File: config.mk
export PLATFORM = ihp-sg13g2
export DESIGN_NAME = kb_frame_rx
export DESIGN_NICKNAME = d
export VERILOG_FILES = /design/src/rtl/kb_frame_rx.sv
export SDC_FILE = /design/constraint.sdc
export NUM_CORES = 1
export LEC_CHECK = 0
export BUFFER_PORTS_ARGS = -buffer_cell sg13g2_buf_2
export CAP_MARGIN = 20
export CORE_ASPECT_RATIO = 1.2
export CORE_UTILIZATION = 40
export CTS_BUF_LIST = sg13g2_buf_8
export CTS_CLUSTER_SIZE = 7
export DETAILED_ROUTE_END_ITERATION = 7
export GPL_TIMING_DRIVEN = 0
export PLACE_DENSITY = 0.58
export SETUP_SLACK_MARGIN = 0.1
export SKIP_CTS_REPAIR_TIMING = 1
export SYNTH_ARGS = -nofsm -noshare
export SYNTH_HDL_FRONTEND = slang
export SYNTH_SLANG_ARGS = --single-unit
File: constraint.sdc
create_clock -name clk -period 1.1 [get_ports clk]
set_clock_uncertainty 0.05 [all_clocks]
set_input_delay 0.055 -clock clk [delete_from_list [all_inputs] [get_ports clk]]
set_output_delay 0.055 -clock clk [all_outputs]
set_load 0.1 [all_outputs]
File: src/rtl/kb_frame_rx.sv
// PS/2 device-to-host frame receiver: start, 8 data LSB first, odd parity, stop.
// Ports: clk, i_sclr (sync reset), i_edge_en (sample strobe), i_ps2_data (raw line),
//        o_data (last good byte), o_valid / o_parity_err / o_frame_err / o_timeout (1-cycle pulses).
module kb_frame_rx #(
  parameter int TIMEOUT_CYCLES = 100000
) (
  input  logic       clk,
  input  logic       i_sclr,
  input  logic       i_edge_en,
  input  logic       i_ps2_data,
  output logic [7:0] o_data,
  output logic       o_valid,
  output logic       o_parity_err,
  output logic       o_frame_err,
  output logic       o_timeout
);

  localparam int CW = $clog2(TIMEOUT_CYCLES);

  typedef enum logic [1:0] {
    S_IDLE,
    S_DATA,
    S_PARITY,
    S_STOP
  } state_t;

  state_t          state_q, state_d;
  logic [1:0]      sync_q;
  logic [7:0]      shreg_q, shreg_d;
  logic [2:0]      bcnt_q, bcnt_d;
  logic [CW-1:0]   wd_q, wd_d;
  logic            par_q, par_d;
  logic [7:0]      data_q, data_d;
  logic            valid_q, valid_d;
  logic            perr_q, perr_d;
  logic            ferr_q, ferr_d;
  logic            tout_q, tout_d;
  logic            sd;
  logic            wd_term;

  assign sd      = sync_q[1];
  assign wd_term = (wd_q == CW'(TIMEOUT_CYCLES - 1));

  always_ff @(posedge clk) begin
    if (i_sclr) begin
      sync_q  <= 2'b11;
      state_q <= S_IDLE;
      shreg_q <= '0;
      bcnt_q  <= '0;
      wd_q    <= '0;
      par_q   <= 1'b0;
      data_q  <= 8'h00;
      valid_q <= 1'b0;
      perr_q  <= 1'b0;
      ferr_q  <= 1'b0;
      tout_q  <= 1'b0;
    end else begin
      sync_q  <= {sync_q[0], i_ps2_data};
      state_q <= state_d;
      shreg_q <= shreg_d;
      bcnt_q  <= bcnt_d;
      wd_q    <= wd_d;
      par_q   <= par_d;
      data_q  <= data_d;
      valid_q <= valid_d;
      perr_q  <= perr_d;
      ferr_q  <= ferr_d;
      tout_q  <= tout_d;
    end
  end

  always_comb begin
    state_d = state_q;
    shreg_d = shreg_q;
    bcnt_d  = bcnt_q;
    par_d   = par_q;
    data_d  = data_q;
    valid_d = 1'b0;
    perr_d  = 1'b0;
    ferr_d  = 1'b0;
    tout_d  = 1'b0;

    // Watchdog only runs while a frame is in progress
    if (state_q == S_IDLE || i_edge_en) begin
      wd_d = '0;
    end else begin
      wd_d = wd_q + CW'(1);
    end

    if (i_edge_en) begin
      unique case (state_q)
        S_IDLE: begin
          if (!sd) begin
            state_d = S_DATA;
            bcnt_d  = '0;
          end
        end
        S_DATA: begin
          shreg_d = {sd, shreg_q[7:1]};
          bcnt_d  = bcnt_q + 3'd1;
          if (bcnt_q == 3'd7) begin
            state_d = S_PARITY;
          end
        end
        S_PARITY: begin
          par_d   = sd;
          state_d = S_STOP;
        end
        S_STOP: begin
          state_d = S_IDLE;
          if (!sd) begin
            ferr_d = 1'b1;
          end else if (^{shreg_q, par_q} != 1'b1) begin
            perr_d = 1'b1;
          end else begin
            data_d  = shreg_q;
            valid_d = 1'b1;
          end
        end
        default: state_d = S_IDLE;
      endcase
    end else if (state_q != S_IDLE && wd_term) begin
      state_d = S_IDLE;
      wd_d    = '0;
      tout_d  = 1'b1;
    end
  end

  assign o_data       = data_q;
  assign o_valid      = valid_q;
  assign o_parity_err = perr_q;
  assign o_frame_err  = ferr_q;
  assign o_timeout    = tout_q;

endmodule

==> results of run 1 <==
state kept, by name, indices dropped and copies added (netlist names):
signal,cells
wd_q,17
o_data,8
shreg_q,8
bcnt_q,3
state_q,2
sync_q,2
o_frame_err,1
o_parity_err,1
o_timeout,1
o_valid,1
par_q,1
area by class of cell:
class / count / area [um2] / area share (%)
flip-flops and latches: 45 / 2230 / 42.79
clock inverters: 7 / 38.10 / 0.7312
tie cells: 45 / 326.6 / 6.267
multi-input cells: 163 / 1758 / 33.74
plain buffers: 9 / 107.1 / 2.054
clock buffers: 9 / 212.3 / 4.074
repair buffers: 51 / 500.8 / 9.610
inverters: 7 / 38.10 / 0.7312
worst reg2reg max path: stages (launching register included):
cell      delay [ns]
dfrbpq_2        0.19
xnor2_1         0.10
xnor2_1         0.13
xnor2_1         0.14
mux2_1          0.20
buf_8           0.09
buf_16          0.08
mux2_1          0.13
final timing paths:
| check | from | end | cells past startpoint |
|---|---|---|---|
| max | shreg_q[5] | o_data[7] | 7 |
| min | i_edge_en | o_timeout | 2 |
| max reg2reg | shreg_q[5] | o_data[7] | 7 |
| min reg2reg | sync_q[0] | sync_q[1] | 1 |
cells by family (layout without fill, tap and decap cells):
| kind of cell | count (synthesis) | count (layout) | share of synthesized area (%) |
|---|---|---|---|
| other cells | 1 | 45 | 0.1826 |
| simple gates | 112 | 112 | 24.14 |
| flops | 45 | 45 | 55.46 |
| mux | 10 | 10 | 4.564 |
| buf+inv | 16 | 83 | 3.012 |
| compound gates | 18 | 18 | 4.242 |
| xor+xnor | 23 | 23 | 8.398 |
power groups by stage:
stage	sequential [mW]	combinational, mW	clock, mW
after floorplan	2.24	0.0430	0
after global placement	2.24	0.0531	0
after detailed placement	2.24	0.0603	0
after CTS	2.22	0.0606	1.08
after global routing	2.22	0.0859	1.15
final	2.22	0.0754	1.05
metrics by stage:
stage          hold slack [ns]  total power, mW  std cells   TNS, ns  setup WS (ns)
2_1_floorplan           0.1102            2.284        269  -0.07135      -0.008919
3_3_place_gp            0.1701            2.296        282    -1.903        -0.1314
3_5_place_dp            0.1700            2.302        291    -4.652        -0.3124
4_1_cts              -0.009352            3.361        307    -4.378        -0.3322
5_1_grt                0.01177            3.454        336    -2.296        -0.2028
6_report              0.003791            3.349        336   -0.9776        -0.1180
routing by layer:
| layer | GRT usage, % | wire (um) |
|---|---|---|
| Metal5 | 0 | 0 |
| Metal3 | 6.693 | 2262 |
| Metal2 | 12.15 | 3800 |
| Metal4 | 0 | 105 |
cells in the final DEF (no fill, tap or decap):
cell type,n
tiehi,45
buf_1,33
dfrbpq_1,31
nand2_1,24
nor2_1,20
nor2b_1,20
xnor2_1,19
buf_2,17
inv_1,14
dfrbpq_2,14
buf_8,13
a21oi_1,12
mux2_1,10
nand3_1,8
nor2_2,7
nand4_1,5
nor3_2,5
buf_4,4
or2_1,4
xor2_1,4
nor4_2,3
nand2_2,3
nand2b_1,3
o21ai_1,3
a22oi_1,3
or3_1,2
or4_1,1
and4_1,1
and2_1,1
nor2b_2,1
nand2b_2,1
and3_1,1
nand3b_1,1
nor4_1,1
buf_16,1
dlygate4sd3_1,1
==> out/results.tsv, run 1 <==
metric	value	unit
cell count after synthesis	225	
CP Capture Type	flop	
sequential area share after synthesis	55.46	%
Internal Power	2.864	mW
CP most frequent cell	xnor2_1	
Post-Syn Area per Cell	17.67	um2
Max-Slew Margin vs Limit	91.43	%
via density per instance	4.943	
minimum clock period	1.218	ns
CTS Sinks	45	
final hold vios	0	
Syn. warnings	1	
die width	126.0	um
Pre-antenna DRT Iters	4	
Ports	16	
Core ar.	9602	um2
CTS root buf	buf_8	
routability congestion estimate	0.4429	
crit-path max cell delay	0.20	ns
CTS tree	done	
crit-path cells	xnor2_1 > xnor2_1 > xnor2_1 > mux2_1 > buf_8 > buf_16 > mux2_1	
Initial Util	41.40	%
post-route DRC violation count	0	
critical path's slowest cell	mux2_1	
fmax	821.0	MHz
failing checks	setup timing	
antenna cell count	0	
share of layout cells above drive strength 1	20.54	%
Max Cap Viol	0	
worst vdd ir	0.005281	V
register bit count reported by yosys	45	
final net count	335	
Synth top cells by count	dfrbpq_1, nand2_1, nor2_1	
vias in the first global route	1581	
WL per Instance	18.36	um
area grow syn2layout	31.08	%
crit path kind	flop to flop	
RSZ-0062 raised after global routing	true	
max-fanout violation count	0	
Mapped Area	3975	um2
Worst Path Buf+Inv	2	
# rows	28	
Final Max Tran Viols	0	
sequential share of power	66.4	%
final setup fails	15	
Vias	1661	
Synth top area share	55.46	%
top post-synthesis cells by area	dfrbpq_1, xnor2_1, nand2_1	
startpoint types	flop	
sw power	0.4840	mW
Clock transition at path regs	0.03	ns
crit-path leading delay family	XOR/XNOR gates	
total gr overflow	0	
P per Cell Area	642.6	nW/um2
final setup margin	-0.1180	ns
dpl hpwl	4194	um
Tapcell Cnt	0	
Worst Hold Class	input pin to flop	
initial antenna violation count	0	
DRT antenna net count	0	
final instance area	5211	um2
Chip Height	144.2	um
WP data required	1.10	ns
clock share of power	31.4	%
CP arrival	1.22	ns
CTS buffer count	9	
fin crit share	110.7	%
Synth Flop Type	dfrbpq_1	
r2r setup slk	-0.12	ns
Leak Pwr	291.7	nW
Core Util, Final	54.27	%
first-pass GRT wire length	9338	um
CP Max Fanout	8	
H-tree level count	3	
Worst-Margin Slew	0.2149	ns
largest net degree at the start of global routing	9	
final WL	6168	um
combinational share of power	2.3	%
fillcell total	571	
DRT iter0 DRCs	63	
Area after DPL	4492	um2
post-synth cell types	26	
Sw Share	14.45	%
dominant cell by count in the synthesized netlist	dfrbpq_1	
biggest area consumer among synthesized cells	dfrbpq_1	
GRT Util Overall	4.563	%
Worst-Skew Late Latency	0.17	ns
status	finished, violations left	
Longest Clk Path Bufs	2	
port bufs	13	
Die Area	18170	um2
Note: power is estimated with default switching activity, not from simulation.
==> inputs of run 2 (changes only) <==
--- a/config.mk
+++ b/config.mk
@@ -5,6 +5,7 @@
 export SDC_FILE = /design/constraint.sdc
 export NUM_CORES = 1
 export LEC_CHECK = 0
+export ABC_AREA = 1
 export BUFFER_PORTS_ARGS = -buffer_cell sg13g2_buf_2
 export CAP_MARGIN = 20
 export CORE_ASPECT_RATIO = 1.2
@@ -13,7 +14,7 @@
 export CTS_CLUSTER_SIZE = 7
 export DETAILED_ROUTE_END_ITERATION = 7
 export GPL_TIMING_DRIVEN = 0
-export PLACE_DENSITY = 0.58
+export PLACE_DENSITY = 0.59
 export SETUP_SLACK_MARGIN = 0.1
 export SKIP_CTS_REPAIR_TIMING = 1
 export SYNTH_ARGS = -nofsm -noshare
==> out/results.tsv, run 2 <==
metric	value	unit
RSZ-0062 raised after global routing	true	
max FFs per register	17	
P per Cell Area	671.6	nW/um2
CP Capture Type	flop	
WL per Instance	17.64	um
Pre-antenna DRT Iters	4	
most common cell after layout, fill and taps aside	tiehi	
fin cells	342	
post-synth cell types	22	
hold_sp	i_edge_en	
final WL	6034	um
DR WL Metal3	2388	um
Ports	16	
total gr overflow	0	
Syn. warnings	1	
WP data required	1.10	ns
register bit count reported by yosys	45	
CP arrival	1.56	ns
failing checks	setup timing	
reg2reg start	wd_q[0]	
DRT antenna net count	0	
Mapped Area	3714	um2
final net count	342	
Chip Height	140.6	um
post-route DRC violation count	0	
vias in the first global route	1555	
Hold Path Depth	4	
Synth Flop Type	dfrbpq_1	
CTS Sinks	45	
CP Max Fanout	4	
final instance area	5151	um2
fmax	641.4	MHz
via density per instance	4.886	
Synth top cells by count	dfrbpq_1, inv_1, nor2_1	
Clock transition at path regs	0.03	ns
Max Cap Viol	0	
Overall Power	3.460	mW
CTS root buf	buf_8	
Metal4 routed WL	38	um
Area after DPL	4286	um2
Longest Clk Path Bufs	2	
Post-Syn Area per Cell	16.43	um2
Worst-Margin Slew	0.2186	ns
Final Max Tran Viols	0	
fin crit share	141.7	%
# rows	27	
sequential area share after synthesis	59.36	%
Fin Setup TNS	-5.767	ns
pre-CTS setup slack	-0.4957	ns
Vias	1671	
number of cells on the worst reg-to-reg path	9	
Worst-Skew Late Latency	0.17	ns
Max-Slew Margin vs Limit	91.28	%
biggest area consumer among synthesized cells	dfrbpq_1	
antenna cell count	0	
r2r endpoint	wd_q[15]	
startpoint types	flop	
GRT Util Overall	4.772	%
Initial Util	41.66	%
share of layout cells above drive strength 1	24.85	%
minimum clock period	1.559	ns
area grow syn2layout	38.69	%
r2r setup slk	-0.46	ns
dominant cell by count in the synthesized netlist	dfrbpq_1	
commonest non-fill, non-tap cells in the layout	tiehi, inv_1, dfrbpq_1	
worst vdd ir	0.006131	V
top post-synthesis cells by area	dfrbpq_1, inv_1, nor2_1	
Core ar.	8916	um2
final hold vios	0	
CTS tree	done	
Tapcell Cnt	0	
cell count after synthesis	226	
Metal2 wire length	3607	um
crit path kind	flop to flop	
final setup margin	-0.4591	ns
initial antenna violation count	0	
Hold WS	0.08605	ns
Worst Hold Class	input pin to flop	
routability congestion estimate	0.4483	
status	finished, violations left	
DRT iter0 DRCs	66	
Leak Pwr	263.9	nW
final setup fails	22	
Synth top area share	59.36	%
Top reg by flops	wd_q	
largest net degree at the start of global routing	9	
max-fanout violation count	0	
H-tree level count	3	
DP Cell Count	291	
port bufs	15	
Die Area	17280	um2
Core Util, Final	57.77	%
CTS buffer count	9	
die width	123.0	um
dpl hpwl	4168	um
first-pass GRT wire length	8978	um
Worst Hold Path EP	wd_q[11]	
[run 2: cell count changes in the layout (fill, tap and decap cells not counted), moves of 9 or more]
cell,previous run,this run
o21ai_1,3,23
xnor2_1,19,7
a21oi_2,0,9
mux2_1,10,0
nor2b_1,20,3
nand2_1,24,8
inv_1,14,41
nor3_1,0,12
[run 2: worst max-delay path by stage]
stage                  from        to  slack [ns]  cells past startpoint
floorplan           wd_q[1]  wd_q[16]       -0.26                      9
detailed placement  wd_q[1]  wd_q[16]       -0.50                      9
CTS                 wd_q[1]  wd_q[16]       -0.50                      9
finish              wd_q[0]  wd_q[15]       -0.46                      9
global placement    wd_q[1]  wd_q[16]       -0.48                      9
global route        wd_q[0]  wd_q[15]       -0.57                      9
[run 2: critical path: stages (launching register included)]
cell and delay (ns):
dfrbpq_2 0.19, nand2_2 0.07, nor3_2 0.15, nand4_1 0.23
nor3_2 0.16, nand4_1 0.20, nor3_2 0.18, buf_1 0.11
o21ai_1 0.06, nor2b_1 0.05
[run 2: area by class of cell]
class	count	area, um2
Buffer	6	107.1
Clock inverter	6	32.66
Inverter	39	223.2
Fill cell	489	3765
Timing Repair Buffer	57	658.6
Tie cell	45	326.6
Sequential cell	45	2215
Multi-Input combinational cell	135	1375
Clock buffer	9	212.3
[run 2: routing by layer]
layer   track usage, %  share of wire [%]  vias to the layer above
Metal1               -                  -                      948
Metal2           13.21                 60                      711
Metal3           6.803                 40                       12
Metal4               0               0.63                        0
Metal5               0                  0                        -
[run 2: report_power, final]
part	internal, mW	switching, mW
Clock	0.618	0.422
Combinational	0.0707	0.0918
Sequential	2.24	0.0155
[run 2: logic make-up (layout without fill, tap and decap cells)]
kind of cell | count (synthesis) | after routing | share of synthesized area (%)
xor gates and xnor gates | 9 | 9 | 3.517
and+or+nand+nor | 79 | 79 | 18.52
other | 1 | 45 | 0.1954
AOI/OAI and AO/OA | 47 | 47 | 11.53
DFF | 45 | 45 | 59.36
buffers and inverters | 45 | 117 | 6.888
==> inputs of run 3 (changes only) <==
--- a/config.mk
+++ b/config.mk
@@ -14,7 +14,7 @@
 export CTS_CLUSTER_SIZE = 7
 export DETAILED_ROUTE_END_ITERATION = 7
 export GPL_TIMING_DRIVEN = 0
-export PLACE_DENSITY = 0.59
+export PLACE_DENSITY = 0.57
 export SETUP_SLACK_MARGIN = 0.1
 export SKIP_CTS_REPAIR_TIMING = 1
 export SYNTH_ARGS = -nofsm -noshare
==> constraint.sdc (replaced) <==
create_clock -name clk -period 1.5 [get_ports clk]
set_clock_uncertainty 0.05 [all_clocks]
set_input_delay 0.075 -clock clk [delete_from_list [all_inputs] [get_ports clk]]
set_output_delay 0.075 -clock clk [all_outputs]
set_load 0.1 [all_outputs]
==> out/results.tsv, run 3 (synthesis results as in run 2) <==
metric	value	unit
status	finished, violations left	
failing checks	setup timing	
Ports	16	
GRT Util Overall	4.426	%
Internal Power	2.124	mW
Max-Slew Margin vs Limit	91.42	%
r2r endpoint	wd_q[16]	
Top reg by flops	wd_q	
first-pass GRT wire length	8517	um
fillcell total	524	
fmax	653.9	MHz
Sw Share	14.44	%
WP data required	1.50	ns
Tapcell Cnt	0	
CTS root buf	buf_8	
H-tree level count	3	
final setup margin	-0.02929	ns
final hold vios	0	
Leak Pwr	276.3	nW
antenna cell count	0	
RSZ-0062 raised after global routing	true	
hold_sp	i_sclr	
reg2reg start	wd_q[0]	
Core Util, Final	53.46	%
Core ar.	8916	um2
worst vdd ir	0.003154	V
final net count	329	
Die Area	17280	um2
minimum clock period	1.529	ns
share of layout cells above drive strength 1	16.26	%
r2r setup slk	-0.03	ns
DRT antenna net count	0	
Worst-Skew Late Latency	0.17	ns
number of cells on the worst reg-to-reg path	10	
Clock transition at path regs	0.03	ns
fin crit share	102.0	%
startpoint types	flop	
Vias	1605	
Max Cap Viol	0	
Pre-antenna DRT Iters	4	
routability congestion estimate	0.4645	
sequential share of power	66.7	%
Overall Power	2.483	mW
Final Max Tran Viols	0	
P per Cell Area	520.9	nW/um2
clock share of power	29.7	%
commonest non-fill, non-tap cells in the layout	tiehi, dfrbpq_1, inv_1	
most common cell after layout, fill and taps aside	tiehi	
Initial Util	41.66	%
total gr overflow	0	
largest net degree at the start of global routing	9	
sw power	0.3586	mW
DRT iter0 DRCs	79	
vias in the first global route	1546	
die width	123.0	um
area grow syn2layout	28.33	%
port bufs	15	
crit path kind	flop to flop	
# rows	27	
Chip Height	140.6	um
Multi-input gate area	1283	um2
Fin Setup TNS	-0.02929	ns
dpl hpwl	3947	um
CP Max Fanout	4	
pre-CTS setup slack	-0.1204	ns
CTS tree	done	
Worst Hold Class	input pin to flop	
Hold WS	0.004826	ns
post-route DRC violation count	0	
max-fanout violation count	0	
crit path from	wd_q[0]	
Worst Hold Path EP	o_valid	
Register Area	2212	um2
Longest Clk Path Bufs	2	
final setup fails	1	
initial antenna violation count	0	
final WL	5509	um
via density per instance	4.923	
DP Cell Count	291	
combinational share of power	3.7	%
CP Capture Type	flop	
CP arrival	1.53	ns
final instance area	4766	um2
CTS buffer count	9	
CTS Sinks	45	
Worst-Margin Slew	0.2152	ns
Area after DPL	4213	um2
max FFs per register	17	
WL per Instance	16.90	um
fin cells	326	
Hold Path Depth	2	
-- run 3: power groups by stage --
stage / combinational [mW] / sequential, mW / clock (mW)
after floorplan: 0.0626 / 1.66 / 0
after global placement: 0.0787 / 1.67 / 0
after detailed placement: 0.0811 / 1.67 / 0
after CTS: 0.0816 / 1.65 / 0.762
after global routing: 0.103 / 1.65 / 0.810
final: 0.0907 / 1.65 / 0.737
-- run 3: critical path, cell delays in order, from the launching register on --
cell	delay, ns
dfrbpq_2	0.20
nand2_2	0.06
nor3_2	0.13
nand4_1	0.22
nor3_2	0.15
nand4_1	0.13
buf_2	0.11
nor3_2	0.15
nand2_2	0.08
nand2b_2	0.03
nor2b_2	0.09
-- run 3: metal layers --
layer | wire (um) | track usage [%] | share of wire [%]
Metal3 | 2420 | 7.105 | 44
Metal5 | 0 | 0 | 0
Metal4 | 63 | 0 | 1.1
Metal2 | 3025 | 11.16 | 55
-- run 3: worst max path at each step --
| stage | to | slack (ns) | depth (start not counted) |
|---|---|---|---|
| after detailed placement | wd_q[16] | -0.12 | 9 |
| after global placement | wd_q[16] | -0.11 | 9 |
| after global routing | wd_q[16] | -0.18 | 10 |
| after CTS | wd_q[16] | -0.14 | 9 |
| final | wd_q[16] | -0.03 | 10 |
| after floorplan | wd_q[16] | 0.13 | 9 |
-- run 3: layout make-up --
type,count,share of cell area [%]
Sequential cell,45,46.40
Tie cell,45,6.852
Timing Repair Buffer,44,9.098
Buffer,6,1.408
Inverter,39,4.530
Clock inverter,3,0.3426
Clock buffer,9,4.454
Multi-Input combinational cell,135,26.91
